===== src/rtl/uart_rx_core.sv =====
// uart_rx_core
// UART 8N1 receive engine. The asynchronous rxd line is synchronised and
// edge-detected. Bit timing comes from a counter that restarts on every
// start-bit falling edge, so each bit is sampled in its middle.
//
// Parameters:
//   CLK_FREQ   system clock frequency in Hz
//   BAUD_RATE  line rate in bit/s (CLK_FREQ/BAUD_RATE must be >= 4)
// Ports:
//   clk        system clock, rising edge
//   rst_n      asynchronous active-low reset
//   uart_en    receiver enable; low forces IDLE and drops any frame in flight
//   rxd        serial line, idle high
//   rx_data    last correctly received byte, held between frames
//   rx_valid   one-cycle strobe, rx_data updated this cycle
//   frame_err  one-cycle strobe, stop bit was sampled low
//   rx_busy    high while a frame is being received
module uart_rx_core #(
  parameter int CLK_FREQ  = 50_000_000,
  parameter int BAUD_RATE = 9600
) (
  input  logic       clk,
  input  logic       rst_n,
  input  logic       uart_en,
  input  logic       rxd,
  output logic [7:0] rx_data,
  output logic       rx_valid,
  output logic       frame_err,
  output logic       rx_busy
);

  localparam int BIT_CNT = CLK_FREQ / BAUD_RATE;
  localparam int HALF    = BIT_CNT / 2;
  localparam int CW      = $clog2(BIT_CNT);

  localparam logic [CW-1:0] CNT_HALF_LAST = CW'(HALF - 1);
  localparam logic [CW-1:0] CNT_BIT_LAST  = CW'(BIT_CNT - 1);

  typedef enum logic [1:0] {
    IDLE  = 2'd0,
    START = 2'd1,
    DATA  = 2'd2,
    STOP  = 2'd3
  } state_t;

  // Stage 0/1: metastability synchroniser. Stage 2: delayed copy for edge
  // detection. All stages reset to the idle-line level so reset release on
  // a high line creates no spurious edge.
  logic [2:0] sync_reg;

  genvar gi;
  generate
    for (gi = 0; gi < 3; gi++) begin : g_sync
      if (gi == 0) begin : g_first
        always_ff @(posedge clk or negedge rst_n) begin
          if (!rst_n) sync_reg[gi] <= 1'b1;
          else        sync_reg[gi] <= rxd;
        end
      end else begin : g_next
        always_ff @(posedge clk or negedge rst_n) begin
          if (!rst_n) sync_reg[gi] <= 1'b1;
          else        sync_reg[gi] <= sync_reg[gi-1];
        end
      end
    end
  endgenerate

  logic rxd_sync;
  logic fall_edge;
  assign rxd_sync  = sync_reg[1];
  assign fall_edge = !sync_reg[1] && sync_reg[2];

  state_t        state_reg, state_next;
  logic [CW-1:0] cnt_reg,   cnt_next;
  logic [2:0]    idx_reg,   idx_next;
  logic [7:0]    shift_reg, shift_next;
  logic [7:0]    data_reg,  data_next;
  logic          valid_reg, valid_next;
  logic          ferr_reg,  ferr_next;

  always_ff @(posedge clk or negedge rst_n) begin
    if (!rst_n) begin
      state_reg <= IDLE;
      cnt_reg   <= '0;
      idx_reg   <= '0;
      shift_reg <= '0;
      data_reg  <= '0;
      valid_reg <= 1'b0;
      ferr_reg  <= 1'b0;
    end else begin
      state_reg <= state_next;
      cnt_reg   <= cnt_next;
      idx_reg   <= idx_next;
      shift_reg <= shift_next;
      data_reg  <= data_next;
      valid_reg <= valid_next;
      ferr_reg  <= ferr_next;
    end
  end

  always_comb begin
    state_next = state_reg;
    cnt_next   = cnt_reg;
    idx_next   = idx_reg;
    shift_next = shift_reg;
    data_next  = data_reg;
    valid_next = 1'b0;
    ferr_next  = 1'b0;

    if (!uart_en) begin
      // Disabled: abandon any frame silently and ignore the line.
      state_next = IDLE;
      cnt_next   = '0;
      idx_next   = '0;
      shift_next = '0;
    end else begin
      case (state_reg)
        IDLE: begin
          cnt_next = '0;
          idx_next = '0;
          if (fall_edge) state_next = START;
        end

        START: begin
          // Half a bit in: a real start bit is still low, a glitch is not.
          if (cnt_reg == CNT_HALF_LAST) begin
            cnt_next   = '0;
            state_next = rxd_sync ? IDLE : DATA;
          end else begin
            cnt_next = cnt_reg + CW'(1);
          end
        end

        DATA: begin
          if (cnt_reg == CNT_BIT_LAST) begin
            cnt_next   = '0;
            shift_next = {rxd_sync, shift_reg[7:1]};  // LSB arrives first
            if (idx_reg == 3'd7) begin
              idx_next   = '0;
              state_next = STOP;
            end else begin
              idx_next = idx_reg + 3'd1;
            end
          end else begin
            cnt_next = cnt_reg + CW'(1);
          end
        end

        STOP: begin
          // Leave right after the mid-bit sample so a start edge that
          // follows with no idle gap is still seen from IDLE.
          if (cnt_reg == CNT_BIT_LAST) begin
            cnt_next   = '0;
            state_next = IDLE;
            if (rxd_sync) begin
              data_next  = shift_reg;
              valid_next = 1'b1;
            end else begin
              ferr_next = 1'b1;
            end
          end else begin
            cnt_next = cnt_reg + CW'(1);
          end
        end

        default: begin
          state_next = IDLE;
          cnt_next   = '0;
          idx_next   = '0;
        end
      endcase
    end
  end

  assign rx_data   = data_reg;
  assign rx_valid  = valid_reg;
  assign frame_err = ferr_reg;
  assign rx_busy   = (state_reg != IDLE);

endmodule


===== config.mk =====
export PLATFORM = asap7
export DESIGN_NAME = uart_rx_core
export DESIGN_NICKNAME = d
export VERILOG_FILES = /design/src/rtl/uart_rx_core.sv
export SDC_FILE = /design/constraint.sdc
export NUM_CORES = 1
export LEC_CHECK = 0
export BUFFER_PORTS_ARGS = -buffer_cell BUFx3_ASAP7_75t_R
export CAP_MARGIN = 20
export CORE_AREA = 2 2 8.9 9.1
export CORNER = TC
export CTS_BUF_LIST = BUFx4_ASAP7_75t_R BUFx8_ASAP7_75t_R
export DETAILED_ROUTE_END_ITERATION = 16
export DIE_AREA = 0 0 10.9 11.1
export GPL_ROUTABILITY_DRIVEN = 1
export GPL_TIMING_DRIVEN = 1
export PLACE_DENSITY_LB_ADDON = 0.15
export SYNTH_ARGS = -nofsm -noshare
export SYNTH_HDL_FRONTEND = slang
export SYNTH_SLANG_ARGS = --single-unit
export TNS_END_PERCENT = 30

===== constraint.sdc =====
# times in ps, capacitances in fF
create_clock -name clk -period 337 [get_ports clk]
set_input_delay 16.85 -clock clk [delete_from_list [all_inputs] [get_ports clk]]
set_output_delay 16.85 -clock clk [all_outputs]
set_load 1 [all_outputs]

===== asap7_excerpts/config.mk =====
# Excerpt of asap7/config.mk
# The design's config.mk overrides what is set with ?=.
export DONT_USE_CELLS          = *x1p*_ASAP7* *xp*_ASAP7*
export DONT_USE_CELLS          += SDF* ICG*
export PLACE_DENSITY ?= 0.60
export MIN_ROUTING_LAYER       ?= M2
export MIN_CLK_ROUTING_LAYER   ?= M4
export MAX_ROUTING_LAYER       ?= M7

===== asap7_excerpts/tech.lef =====
# Excerpt of asap7/lef/asap7_tech_1x_201209.lef
LAYER M2
  TYPE ROUTING ;
  DIRECTION HORIZONTAL ;
  WIDTH 0.018 ;
  PITCH 0.045 0.036 ;
END M2
LAYER M3
  TYPE ROUTING ;
  DIRECTION VERTICAL ;
  PITCH 0.036 ;
  WIDTH 0.018 ;
END M3
LAYER M4
  TYPE ROUTING ;
  DIRECTION HORIZONTAL ;
  PITCH 0.048 ;
  WIDTH 0.024 ;
END M4
LAYER M5
  TYPE ROUTING ;
  DIRECTION VERTICAL ;
  PITCH 0.048 ;
  WIDTH 0.024 ;
END M5
LAYER M6
  TYPE ROUTING ;
  DIRECTION HORIZONTAL ;
  PITCH 0.064 ;
  WIDTH 0.032 ;
END M6
LAYER M7
  TYPE ROUTING ;
  DIRECTION VERTICAL ;
  PITCH 0.064 ;
  WIDTH 0.032 ;
  TYPE ROUTING ;
  DIRECTION VERTICAL ;
END M7
# Excerpt of asap7/lef/asap7sc7p5t_28_R_1x_220121a.lef
SITE asap7sc7p5t
  CLASS CORE ;
  SIZE 0.054 BY 0.270 ;
END asap7sc7p5t

===== asap7_excerpts/setRC.tcl =====
# Excerpt of asap7/setRC.tcl
# Resistance in kohm and capacitance in fF, per um of wire. Final timing uses extracted values instead.
set_layer_rc -layer M2 -resistance 4.62311E-02 -capacitance 1.84542E-01
set_layer_rc -layer M3 -resistance 3.63251E-02 -capacitance 1.53955E-01
set_layer_rc -layer M4 -resistance 2.03083E-02 -capacitance 1.89434E-01
set_layer_rc -layer M5 -resistance 1.93005E-02 -capacitance 1.71593E-01
set_layer_rc -layer M6 -resistance 1.18619E-02 -capacitance 1.76146E-01
set_layer_rc -layer M7 -resistance 1.25311E-02 -capacitance 1.47030E-01
set_wire_rc -signal -resistance 3.23151E-02 -capacitance 1.73323E-01
set_wire_rc -clock -resistance 5.13971E-02 -capacitance 1.44549E-01

===== asap7_excerpts/cells.lib =====
/* An excerpt, not the whole library; the values are those that the flow read. Cells: for some kinds
   of gate, the type with the most total area after synthesis of the first run. It also covers part
   of the worst setup path after layout of the first run. Some of that path's arcs have their delay
   table, with only the index points near the path's slews and loads. Of an arc's conditions, only
   those that set its delay on the path are kept. Further tables are examples, with their first few
   index points only. All files have the units and conditions of the first. Everything else is left
   out. */
/* asap7/lib/NLDM/asap7sc7p5t_OA_RVT_TT_nldm_211120.lib.gz */
library (asap7sc7p5t_OA_RVT_TT_nldm_211120) {
  delay_model : table_lookup;
  capacitive_load_unit (1,ff);
  leakage_power_unit : "1pW";
  time_unit : "1ps";
  voltage_unit : "1V";
  nom_temperature : 25;
  nom_voltage : 0.7;
  operating_conditions (PVT_0P7V_25C) {
    process : 1;
    temperature : 25;
    voltage : 0.7;
  }
  lu_table_template (delay_template_7x7_x1) {
    variable_1 : input_net_transition;
    variable_2 : total_output_net_capacitance;
  }
  cell (OA21x2_ASAP7_75t_R) {
    area : 0.10206;
    pin (Y) {
      direction : output;
      function : "(A1 * B) + (A2 * B)";
      timing () {
        related_pin : "B";
        timing_sense : positive_unate;
        timing_type : combinational;
        when : "(A1 * !A2)";
        cell_rise (delay_template_7x7_x1) {
          index_1 ("20, 40");
          index_2 ("1.44, 2.88");
          values ( \
            "25.2324, 28.9025", \
            "29.2952, 33.0099" \
          );
        }
      }
    }
    pin (A1) {
      direction : input;
      capacitance : 0.554684;
    }
    pin (A2) {
      direction : input;
      capacitance : 0.584891;
    }
    pin (B) {
      direction : input;
      capacitance : 0.572654;
    }
  }
}
/* asap7/lib/NLDM/asap7sc7p5t_SEQ_RVT_TT_nldm_220123.lib */
library (asap7sc7p5t_SEQ_RVT_TT_nldm_220123) {
  lu_table_template (delay_template_7x7) {
    variable_1 : input_net_transition;
    variable_2 : total_output_net_capacitance;
  }
  power_lut_template (passive_power_template_7x1) {
    variable_1 : input_transition_time;
  }
  cell (DFFASRHQNx1_ASAP7_75t_R) {
    area : 0.37908;
    leakage_power () {
      value : 288.555;
    }
    pin (QN) {
      direction : output;
      function : "IQN";
      timing () {
        related_pin : "CLK";
        timing_sense : non_unate;
        timing_type : rising_edge;
        cell_fall (delay_template_7x7) {
          index_1 ("20, 40");
          index_2 ("1.44, 2.88");
          values ( \
            "63.2169, 72.3062", \
            "68.8819, 77.9739" \
          );
        }
      }
    }
    pin (CLK) {
      direction : input;
      capacitance : 0.462899;
      internal_power () {
        when : "(!D * !RESETN * !SETN * !QN)";
        rise_power (passive_power_template_7x1) {
          index_1 ("5, 10");
          values ( \
            "0.267014, 0.264108" \
          );
        }
      }
    }
    pin (D) {
      direction : input;
      capacitance : 0.561679;
    }
    pin (RESETN) {
      direction : input;
      capacitance : 0.73979;
    }
    pin (SETN) {
      direction : input;
      capacitance : 1.07945;
    }
    ff (IQN,IQNN) {
      clear : "!SETN";
      clocked_on : "CLK";
      next_state : "!D";
      preset : "!RESETN";
    }
  }
}
/* asap7/lib/NLDM/asap7sc7p5t_SIMPLE_RVT_TT_nldm_211120.lib.gz */
library (asap7sc7p5t_SIMPLE_RVT_TT_nldm_211120) {
  lu_table_template (delay_template_7x7_x1) {
    variable_1 : input_net_transition;
    variable_2 : total_output_net_capacitance;
  }
  cell (AND3x1_ASAP7_75t_R) {
    area : 0.08748;
    leakage_power () {
      value : 100.76;
    }
    pin (Y) {
      direction : output;
      function : "(A * B * C)";
    }
    pin (A) {
      direction : input;
      capacitance : 0.589755;
    }
    pin (B) {
      direction : input;
      capacitance : 0.553015;
    }
    pin (C) {
      direction : input;
      capacitance : 0.55229;
    }
  }
  cell (NAND2x1_ASAP7_75t_R) {
    area : 0.08748;
    leakage_power () {
      value : 91.2355;
    }
    pin (Y) {
      direction : output;
      function : "(!A) + (!B)";
      timing () {
        related_pin : "B";
        timing_sense : negative_unate;
        timing_type : combinational;
        cell_rise (delay_template_7x7_x1) {
          index_1 ("80, 160");
          index_2 ("0.72, 1.44, 2.88");
          values ( \
            "24.1527, 30.6965, 40.686", \
            "33.4962, 42.2914, 56.0224" \
          );
        }
      }
    }
    pin (A) {
      direction : input;
      capacitance : 0.990183;
    }
    pin (B) {
      direction : input;
      capacitance : 0.990331;
    }
  }
  cell (OR3x1_ASAP7_75t_R) {
    area : 0.08748;
    pin (Y) {
      direction : output;
      function : "(A) + (B) + (C)";
      timing () {
        related_pin : "B";
        timing_sense : positive_unate;
        timing_type : combinational;
        cell_fall (delay_template_7x7_x1) {
          index_1 ("10, 20, 40, 80");
          index_2 ("2.88, 5.76, 11.52");
          values ( \
            "38.094, 48.3869, 67.5059", \
            "40.4876, 50.7821, 69.9154", \
            "45.0603, 55.3883, 74.5117", \
            "52.2006, 62.8343, 82.1971" \
          );
        }
      }
    }
    pin (A) {
      direction : input;
      capacitance : 0.591509;
    }
    pin (B) {
      direction : input;
      capacitance : 0.553062;
    }
    pin (C) {
      direction : input;
      capacitance : 0.553348;
    }
  }
  cell (OR4x1_ASAP7_75t_R) {
    area : 0.10206;
    pin (Y) {
      direction : output;
      function : "(A) + (B) + (C) + (D)";
      timing () {
        related_pin : "D";
        timing_sense : positive_unate;
        timing_type : combinational;
        cell_fall (delay_template_7x7_x1) {
          index_1 ("20, 40");
          index_2 ("1.44, 2.88, 5.76");
          values ( \
            "43.6281, 50.2253, 61.2706", \
            "47.0284, 53.5922, 64.6341" \
          );
        }
      }
    }
    pin (A) {
      direction : input;
      capacitance : 0.596175;
    }
    pin (B) {
      direction : input;
      capacitance : 0.551855;
    }
    pin (C) {
      direction : input;
      capacitance : 0.547777;
    }
    pin (D) {
      direction : input;
      capacitance : 0.567232;
    }
  }
  cell (OR4x2_ASAP7_75t_R) {
    area : 0.11664;
    pin (Y) {
      direction : output;
      function : "(A) + (B) + (C) + (D)";
      timing () {
        related_pin : "D";
        timing_sense : positive_unate;
        timing_type : combinational;
        cell_fall (delay_template_7x7_x1) {
          index_1 ("10, 20, 40");
          index_2 ("1.44, 2.88, 5.76, 11.52");
          values ( \
            "46.4845, 51.2015, 58.6112, 70.5957", \
            "48.3462, 53.0483, 60.4721, 72.4576", \
            "51.7087, 56.423, 63.8221, 75.8434" \
          );
        }
      }
    }
    pin (A) {
      direction : input;
      capacitance : 0.594252;
    }
    pin (B) {
      direction : input;
      capacitance : 0.551577;
    }
    pin (C) {
      direction : input;
      capacitance : 0.548324;
    }
    pin (D) {
      direction : input;
      capacitance : 0.565738;
    }
  }
}

The excerpt's cells in the synthesized netlist of the first run
{"cell": "DFFASRHQNx1", "count": 39, "area_um2": 14.784}
{"cell": "NAND2x1", "count": 16, "area_um2": 1.400}
{"cell": "AND3x1", "count": 15, "area_um2": 1.312}
{"cell": "OR3x1", "count": 12, "area_um2": 1.050}
{"cell": "OA21x2", "count": 6, "area_um2": 0.612}
{"cell": "OR4x1", "count": 4, "area_um2": 0.408}
{"cell": "OR4x2", "count": 1, "area_um2": 0.117}
{"cell": "types not in the excerpt (19)", "count": 95, "area_um2": 8.646}
{"cell": "total", "count": 188, "area_um2": 28.329}

Cell delays on the worst setup path of the routed design of the first run
Extracted parasitics: loads include the wires, and delays are computed at the effective capacitance, not at the whole load.
{"block": "layout_launch", "path_kind": "reg2reg", "launch_clk_at_ps": 55.7}
{"cell": "DFFASRHQNx1", "pins": "CLK->QN", "edges": "rise->fall", "wire_delay_in_ps": 0.0, "in_slew_ps": 23.3, "output_load_fF": 1.51, "cell_delay_ps": 64.5}
{"cell": "OR4x1", "pins": "D->Y", "edges": "fall->fall", "wire_delay_in_ps": 0.2, "in_slew_ps": 28.2, "output_load_fF": 2.51, "cell_delay_ps": 49.8}
{"cell": "OR4x2", "pins": "D->Y", "edges": "fall->fall", "wire_delay_in_ps": 0.1, "in_slew_ps": 27.1, "output_load_fF": 5.04, "cell_delay_ps": 59.4}
{"cell": "OR3x1", "pins": "B->Y", "edges": "fall->fall", "wire_delay_in_ps": 0.8, "in_slew_ps": 31.7, "output_load_fF": 10.45, "cell_delay_ps": 67.9}
{"cell": "NAND2x1", "pins": "B->Y", "edges": "fall->rise", "wire_delay_in_ps": 0.4, "in_slew_ps": 81.5, "output_load_fF": 0.60, "cell_delay_ps": 23.3}
{"cell": "OA21x2", "pins": "B->Y", "edges": "rise->rise", "wire_delay_in_ps": 0.0, "in_slew_ps": 24.6, "output_load_fF": 0.75, "cell_delay_ps": 24.4}
{"block": "layout_capture", "arrival_time_ps": 346.6, "t_required_ps": 377.7, "setup_slack_ps": 31.1}

==> results of run 1 <==
## layer usage
layer | wire (um) | up-vias | track usage, %
M7 | 0 | - | 0
M6 | 0 | 0 | 0
M5 | 8 | 0 | 1.37
M4 | 39 | 10 | 1.50
M3 | 226 | 84 | 9.58
M2 | 183 | 1009 | 10.8
M1 | - | 726 | -
## placed cells by master, fill, tap and decap left out, types with 5 or more instances in the layout
cell,synthesis,final
AOI21x1,8,8
DFFASRHQNx1,39,39
TIEHIx1,1,39
BUFx4,0,5
BUFx2,4,8
OAI22x1,8,8
AND2x2,14,14
INVx1,27,27
OAI21x1,5,5
OR5x1,5,5
OR3x1,12,12
OA21x2,6,6
NAND2x1,16,16
AND3x1,15,15
BUFx3,2,19
## kinds of logic (layout without fill, tap and decap cells)
group	count (synthesis)	count (layout)	synth area share (%)
simple gates	79	79	26.2
flops	39	39	52.2
buf+inv	33	62	5.82
compound gates	32	32	13.4
xor+xnor	4	4	2.26
other cells	1	39	0.154
## power by group through the flow
stage               Combinational, W  Clock [W]  Sequential [W]
finish                     0.0000697  0.0000779        0.000101
CTS                        0.0000696  0.0000783        0.000101
global placement           0.0000673          0        0.000104
global route               0.0000733  0.0000828        0.000102
floorplan                  0.0000474          0        0.000108
detailed placement         0.0000678          0        0.000104
## stage by stage
step	cell area [um2]	hold slack, ps	util [%]	worst slack (ps)
2_1_floorplan	30.0	-9.82	-	33.5
3_3_place_gp	32.6	20.9	71.1	33.9
3_5_place_dp	32.6	21.0	71.1	31.6
4_1_cts	34.0	2.81	74.0	29.8
5_1_grt	34.0	2.42	74.0	22.3
6_report	34.0	4.32	74.0	31.1
## worst paths after layout
kind / endpoint / slack [ps]
worst min-delay path: shift_reg[7] / 4
worst max register to register: idx_reg[0] / 31
min in group asynchronous: sync_reg[2] / 15
max in group asynchronous: cnt_reg[5] / 253
worst max-delay path: idx_reg[0] / 31
worst min register to register: rxd_sync / 46
## what timing repair did
action	CTS	global route
endpoints found under the hold margin	40	0
setup endpoints to repair	0	0
setup buffers	0	0
hold buffers	8	0
gates resized for setup	0	0
## final cells by class
class | count | area share (%)
clock inverter | 3 | 0.687
timing repair buffer | 27 | 6.61
tap | 50 | 4.29
multi-input combinational | 115 | 34.9
clock buffer | 5 | 1.50
sequential | 39 | 43.5
inverter | 27 | 3.48
tie | 39 | 5.02
==> flow_metrics.env, run 1 <==
export IMPL_grt_pass1_vias=1756
export IMPL_grt_max_degree=37
export IMPL_first_pass_iters=3
export IMPL_vdd_drop_max_v=0.00186
export IMPL_gp_congestion=0.549
export IMPL_seq_power_share_pct=40.7
export IMPL_synth_main_ff_cell="DFFASRHQNx1"
export IMPL_drcViolationCount=0
export IMPL_dieArea_um2=121
export IMPL_ys_seq_area_share_pct=52.2
export IMPL_cp_max_fo=8
export IMPL_pwr_share_clk_pct=31.3
export IMPL_avgSynthCellArea_um2=0.151
export IMPL_clockRootBuffer="BUFx4"
export IMPL_drive_above_1_share_pct=25.9
export IMPL_slowest_delay_ps=68
export IMPL_synthArstFlopShare_pct=100
export IMPL_outcome="finished, final reports clean"
export IMPL_largest_reg_flops=13
export IMPL_tns_ps=0
export IMPL_r2r_start="cnt_reg[1]"
export IMPL_maxSlewHeadroom_pct=51.8
export IMPL_fmax_ghz=3.27
export IMPL_swShare_pct=36.5
export IMPL_ios=15
export IMPL_nets=258
export IMPL_cts_tree="built"
export IMPL_tightest_slew_ps=154
export IMPL_hold_path_depth=2
export IMPL_path_clk_slew_ps=24
export IMPL_clk_path_buf_depth=2
export IMPL_p_per_area_nw_per_um2=7330
export IMPL_h_tree_depth=2
export IMPL_critical_path_arrival_ps=347
export IMPL_netlist_instances=188
export IMPL_numClockSinks=39
export IMPL_start_util_pct=61.7
export IMPL_finalSetupViolCount=0
export IMPL_vias_per_cell=6.00
export IMPL_leakage_nw=24.1
export IMPL_synth_largest_area_cell="DFFASRHQNx1"
export IMPL_slowest_stage="OR3x1"
export IMPL_rr_worst_depth=5
export IMPL_worstHoldStart="uart_en"
export IMPL_period_needed_ps=306
export IMPL_die_h_um=11.1
export IMPL_min_path_type="primary input to register"
export IMPL_nFillCells=266
export IMPL_critical_path_class="register to register"
export IMPL_coreArea_um2=45.9
export IMPL_wl_per_cell_um=1.50
export IMPL_placedCellCount=289
export IMPL_multiInputGateArea_um2=11.9
export IMPL_die_x_um=10.9
export IMPL_worstSetupEndpointType="register"
export IMPL_io_buffers=14
export IMPL_path_buf_inv=0
export IMPL_report_final_slew_viol_count=0
export IMPL_antenna_cells=0
export IMPL_final_cell_count_no_fill=305
export IMPL_syn2layout_area_growth_pct=19.9
export IMPL_synth_top_area_share_pct=52.2
export IMPL_fin_crit_sh_pct=90.8
export IMPL_cp_cell_sequence="OR4x1, OR4x2, OR3x1, NAND2x1, OA21x2"
export IMPL_cts_buffers=5
export IMPL_start_kind="register"
export IMPL_netlist_area_um2=28.3
export IMPL_routed_wl_um=458
export IMPL_power_w=0.000249
export IMPL_fin_skew_ps=3.31
export IMPL_detail_route_antenna_nets=0
export IMPL_synth_seq_cells=39
export IMPL_ys_types=26
export IMPL_clock_latency_ps=56
export IMPL_final_seq_area_um2=14.8
export IMPL_power_frac_comb_pct=28.0
export IMPL_core_rowCount=25
export IMPL_internal_power_w=0.000158
export IMPL_hpwl_um=339
export IMPL_p_switching_w=0.0000909
export IMPL_hold_violations=0
export IMPL_cp_top_family="simple AND/OR/NAND/NOR gates"
export IMPL_overflow=0
export IMPL_worst_path_stages=5
export IMPL_drt_iter0_drc=53
export IMPL_yosysWarnings=1
export IMPL_yosys_top_cells_area="DFFASRHQNx1, NAND2x1, AND3x1, AND2x2, INVx1"
export IMPL_synth_common_cells="DFFASRHQNx1, INVx1, NAND2x1"
export IMPL_cap_violations=0
export IMPL_required_ps=378
export IMPL_worstSetupStartpoint="cnt_reg[1]"
export IMPL_vias=1829
export IMPL_synth_most_common_cell="DFFASRHQNx1"
export IMPL_grt_pass1_wl_um=779
export IMPL_grtUsageTotal_pct=4.80
export IMPL_rsz0062_at_grt="false"
No activity file was read; power rests on OpenSTA's default activity.
==> run 2, diff against run 1 <==
--- a/config.mk
+++ b/config.mk
@@ -14,7 +14,9 @@
 export DIE_AREA = 0 0 10.9 11.1
 export GPL_ROUTABILITY_DRIVEN = 1
 export GPL_TIMING_DRIVEN = 1
-export PLACE_DENSITY_LB_ADDON = 0.15
+export MAX_ROUTING_LAYER = M5
+export PLACE_DENSITY_LB_ADDON = 0.2
+export SKIP_LAST_GASP = 1
 export SYNTH_ARGS = -nofsm -noshare
 export SYNTH_HDL_FRONTEND = slang
 export SYNTH_SLANG_ARGS = --single-unit
==> flow_metrics.env, run 2 (synthesis gave the netlist of run 1 again) <==
export IMPL_coreArea_um2=45.9
export IMPL_path_buf_inv=0
export IMPL_grt_max_degree=37
export IMPL_core_rowCount=25
export IMPL_wl_per_cell_um=1.46
export IMPL_slowest_delay_ps=68
export IMPL_r2r_start="cnt_reg[2]"
export IMPL_start_kind="register"
export IMPL_cts_buffers=5
export IMPL_critical_path_arrival_ps=346
export IMPL_drive_above_1_share_pct=25.9
export IMPL_period_needed_ps=306
export IMPL_start_util_pct=61.7
export IMPL_final_cell_mix="DFFASRHQNx1, TIEHIx1, INVx1, BUFx3, NAND2x1"
export IMPL_grtUsageTotal_pct=6.32
export IMPL_fin_skew_ps=3.44
export IMPL_m3_length_um=233
export IMPL_cts_tree="built"
export IMPL_syn2layout_area_growth_pct=20.2
export IMPL_outcome="finished, final reports clean"
export IMPL_rsz0062_at_grt="false"
export IMPL_leakage_nw=24.3
export IMPL_endpoint="idx_reg[0]"
export IMPL_routed_wl_um=445
export IMPL_p_per_area_nw_per_um2=7450
export IMPL_gp_congestion=0.575
export IMPL_finalSetupViolCount=0
export IMPL_clockRootBuffer="BUFx4"
export IMPL_io_buffers=14
export IMPL_rrSetupSlack_ps=31
export IMPL_die_h_um=11.1
export IMPL_antenna_cells=0
export IMPL_cp_max_fo=8
export IMPL_maxSlewHeadroom_pct=49.7
export IMPL_vias=1875
export IMPL_hold_path_depth=2
export IMPL_power_w=0.000254
export IMPL_overflow=0
export IMPL_m2_length_um=173
export IMPL_clock_latency_ps=56
export IMPL_hpwl_um=336
export IMPL_r2r_end="idx_reg[0]"
export IMPL_cap_violations=0
export IMPL_placed_area_um2=32.6
export IMPL_grt_pass1_wl_um=780
export IMPL_drcViolationCount=0
export IMPL_min_path_type="primary input to register"
export IMPL_dr_wl_m4_um=31
export IMPL_required_ps=377
export IMPL_h_tree_depth=2
export IMPL_worst_path_stages=5
export IMPL_postLayoutCellArea_um2=34.0
export IMPL_report_final_slew_viol_count=0
export IMPL_vias_per_cell=6.15
export IMPL_drt_iter0_drc=31
export IMPL_fin_crit_sh_pct=90.9
export IMPL_hold_violations=0
export IMPL_tightest_slew_ps=161
export IMPL_path_clk_slew_ps=23
export IMPL_cp_cell_sequence="OR4x1, OR4x2, OR3x1, NAND2x1, OA21x2"
export IMPL_first_pass_iters=2
export IMPL_tns_ps=0
export IMPL_clk_path_buf_depth=2
export IMPL_die_x_um=10.9
export IMPL_numClockSinks=39
export IMPL_slowest_stage="OR3x1"
export IMPL_largest_reg_flops=13
export IMPL_postCtsSetupBuffers=0
export IMPL_fmax_ghz=3.26
export IMPL_vdd_drop_max_v=0.00243
export IMPL_critical_path_class="register to register"
export IMPL_detail_route_antenna_nets=0
export IMPL_worstSetupStartpoint="cnt_reg[2]"
export IMPL_nets=258
export IMPL_ios=15
export IMPL_grt_pass1_vias=1749
export IMPL_dieArea_um2=121
export IMPL_rr_worst_depth=5
export IMPL_cp_top_family="simple AND/OR/NAND/NOR gates"
export IMPL_worstSetupEndpointType="register"
==> run 2: final cells by class <==
class	instances	area, um2
multi-input combinational	115	11.9
tap	50	1.46
sequential	39	14.8
timing repair buffer	27	2.25
clock inverter	2	0.131
fill	241	11.9
tie	39	1.71
clock buffer	6	0.685
inverter	27	1.18
==> run 2: worst reg2reg max path, stage by stage, from the launching register on <==
cell	delay [ps]
DFFASRHQNx1	64
OR4x1	50
OR4x2	60
OR3x1	69
NAND2x1	24
OA21x2	24
==> run 2: report_power, final <==
group,switching [W],internal [W]
logic,0.0000386,0.0000311
clock network,0.0000438,0.0000387
registers,0.00000495,0.0000964
==> run 2: metal layers <==
| layer | vias up | global-route usage, % | share of wire [%] |
|---|---|---|---|
| M3 | 82 | 9.86 | 52 |
| M7 | - | - | 0 |
| M2 | 1056 | 11.0 | 39 |
| M4 | 11 | 1.57 | 7.0 |
| M5 | 0 | 1.02 | 1.3 |
| M6 | 0 | - | 0 |
| M1 | 726 | - | - |
==> run 2: worst min path at each step <==
stage	startpoint	to
CTS	uart_en	shift_reg[7]
finish	uart_en	shift_reg[7]
global route	uart_en	shift_reg[7]
detailed placement	rxd	sync_reg[0]
floorplan	rst_n	rxd_sync
global placement	rxd	sync_reg[0]
==> run 2: repair_timing <==
item	4_1_cts	5_1_grt
gates resized for setup	0	0
hold buffers	8	0
endpoints found under the hold margin	40	0
==> run 2: metrics by stage <==
step,util (%),setup slack (ps),cells,hold WS [ps]
2_1_floorplan,-,33.5,226,-9.82
3_3_place_gp,71.1,34.6,289,20.9
3_5_place_dp,71.1,30.4,289,21.0
4_1_cts,74.1,29.5,305,5.03
5_1_grt,74.1,23.5,305,4.58
6_report,74.1,30.6,305,6.34
==> run 3, diff against run 2 <==
--- a/config.mk
+++ b/config.mk
@@ -7,11 +7,11 @@
 export LEC_CHECK = 0
 export BUFFER_PORTS_ARGS = -buffer_cell BUFx3_ASAP7_75t_R
 export CAP_MARGIN = 20
-export CORE_AREA = 2 2 8.9 9.1
+export CORE_AREA = 2 2 9 9.2
 export CORNER = TC
-export CTS_BUF_LIST = BUFx4_ASAP7_75t_R BUFx8_ASAP7_75t_R
+export CTS_BUF_LIST = BUFx4_ASAP7_75t_R BUFx8_ASAP7_75t_R BUFx16f_ASAP7_75t_R
 export DETAILED_ROUTE_END_ITERATION = 16
-export DIE_AREA = 0 0 10.9 11.1
+export DIE_AREA = 0 0 11 11.2
 export GPL_ROUTABILITY_DRIVEN = 1
 export GPL_TIMING_DRIVEN = 1
 export MAX_ROUTING_LAYER = M5
==> flow_metrics.env, run 3 (synthesis gave the netlist of run 1 again) <==
export IMPL_outcome="finished, final reports clean"
export IMPL_vdd_drop_max_v=0.00184
export IMPL_tightest_slew_ps=163
export IMPL_syn2layout_area_growth_pct=20.2
export IMPL_rsz0062_at_grt="false"
export IMPL_clock_latency_ps=56
export IMPL_routed_wl_um=471
export IMPL_rrSetupSlack_ps=31
export IMPL_final_cell_mix="DFFASRHQNx1, TIEHIx1, INVx1, BUFx3, NAND2x1"
export IMPL_worst_slack_ps=31.0
export IMPL_postCtsSetupBuffers=0
export IMPL_vias_per_cell=6.01
export IMPL_maxSlewHeadroom_pct=49.1
export IMPL_m3_length_um=247
export IMPL_worst_path_stages=5
export IMPL_grt_pass1_vias=1779
export IMPL_fin_crit_sh_pct=90.8
export IMPL_core_rowCount=26
export IMPL_slowest_stage="OR3x1"
export IMPL_worstSetupStartpoint="cnt_reg[1]"
export IMPL_finalSetupViolCount=0
export IMPL_p_per_area_nw_per_um2=7350
export IMPL_critical_path_class="register to register"
export IMPL_cts_resized=0
export IMPL_internal_power_w=0.000162
export IMPL_rr_worst_depth=5
export IMPL_path_clk_slew_ps=22
export IMPL_first_pass_iters=2
export IMPL_numClockSinks=39
export IMPL_hpwl_um=345
export IMPL_drcViolationCount=0
export IMPL_cts_tree="built"
export IMPL_antenna_cells=0
export IMPL_swShare_pct=35.4
export IMPL_nets=258
export IMPL_p_switching_w=0.0000885
export IMPL_endpoint="idx_reg[0]"
export IMPL_cp_top_family="simple AND/OR/NAND/NOR gates"
export IMPL_die_x_um=11
export IMPL_dp_worst_setup_slack_ps=31.2
export IMPL_fmax_ghz=3.27
export IMPL_cp_max_fo=8
export IMPL_start_util_pct=58.4
export IMPL_holdBufCountCts=8
export IMPL_r2r_start="cnt_reg[1]"
export IMPL_vias=1844
export IMPL_dieArea_um2=123
export IMPL_grt_pass1_wl_um=823
export IMPL_hold_violations=0
export IMPL_leakage_nw=24.2
export IMPL_grtUsageTotal_pct=6.51
export IMPL_pwr_share_clk_pct=31.8
export IMPL_seq_power_share_pct=40.6
export IMPL_required_ps=376
export IMPL_start_kind="register"
export IMPL_report_final_slew_viol_count=0
export IMPL_period_needed_ps=306
export IMPL_largest_reg_flops=13
export IMPL_clockRootBuffer="BUFx4"
export IMPL_wl_per_cell_um=1.53
export IMPL_dr_wl_m4_um=37
export IMPL_r2r_end="idx_reg[0]"
export IMPL_power_frac_comb_pct=27.6
export IMPL_ios=15
export IMPL_m2_length_um=176
export IMPL_fin_skew_ps=3.53
export IMPL_worstSetupEndpointType="register"
export IMPL_drt_iter0_drc=50
export IMPL_holdWs_ps=5.97
export IMPL_critical_path_arrival_ps=345
export IMPL_cts_buffers=5
export IMPL_slowest_delay_ps=68
export IMPL_clk_path_buf_depth=2
export IMPL_h_tree_depth=2
export IMPL_min_path_type="primary input to register"
export IMPL_tns_ps=0
export IMPL_cp_cell_sequence="OR4x1, OR4x2, OR3x1, NAND2x1, OA21x2"
export IMPL_coreArea_um2=48.5
export IMPL_gp_congestion=0.582
export IMPL_path_buf_inv=0
export IMPL_drive_above_1_share_pct=25.9
export IMPL_cap_violations=0
export IMPL_die_h_um=11.2
export IMPL_overflow=0
export IMPL_io_buffers=14
export IMPL_grt_max_degree=37
export IMPL_utilization_pct=70.2
export IMPL_detail_route_antenna_nets=0
==> run 3: changes by cell type in the layout (fill, tap and decap cells not counted) <==
cell,delta
INVx3,-1
BUFx4,+1
BUFx8,-1
INVx4,+1
==> run 3: area by class of cell <==
| type | count | area, um2 |
|---|---|---|
| timing repair buffer | 27 | 2.25 |
| multi-input combinational | 115 | 11.9 |
| fill | 259 | 14.5 |
| clock buffer | 6 | 0.612 |
| sequential | 39 | 14.8 |
| inverter | 27 | 1.18 |
| tie | 39 | 1.71 |
| tap | 52 | 1.52 |
| clock inverter | 2 | 0.146 |
==> run 3: per-stage QoR <==
stage / cell area, um2 / power (W) / cells
final: 34.0 / 0.000250 / 307
after global routing: 34.0 / 0.000259 / 307
after CTS: 34.0 / 0.000250 / 307
after detailed placement: 32.7 / 0.000172 / 291
after global placement: 32.7 / 0.000172 / 291
after floorplan: 30.0 / 0.000156 / 226
==> run 3: per-layer routing <==
layer,GRT usage [%],vias to the layer above,part of all wire [%]
M1,-,726,-
M2,10.8,1028,37
M3,10.4,79,52
M4,1.71,11,7.9
M5,1.28,0,1.9
M6,-,0,0
M7,-,-,0
==> run 3: how the worst min path moves through the flow <==
stage                       start           end  slack (ps)  cells past startpoint
after floorplan             rst_n      rxd_sync         -10                      0
after global placement        rxd   sync_reg[0]          21                      1
after detailed placement      rxd   sync_reg[0]          21                      1
after CTS                 uart_en  shift_reg[7]           4                      2
after global routing      uart_en  shift_reg[7]           4                      2
final                     uart_en  shift_reg[7]           6                      2
==> run 3: power groups by stage <==
| stage | Sequential, W | Clock [W] | Combinational, W |
|---|---|---|---|
| final | 0.000102 | 0.0000795 | 0.0000692 |
| after global routing | 0.000102 | 0.0000842 | 0.0000730 |
| after CTS | 0.000102 | 0.0000796 | 0.0000692 |
| after detailed placement | 0.000104 | 0 | 0.0000674 |
| after global placement | 0.000104 | 0 | 0.0000674 |
| after floorplan | 0.000108 | 0 | 0.0000474 |
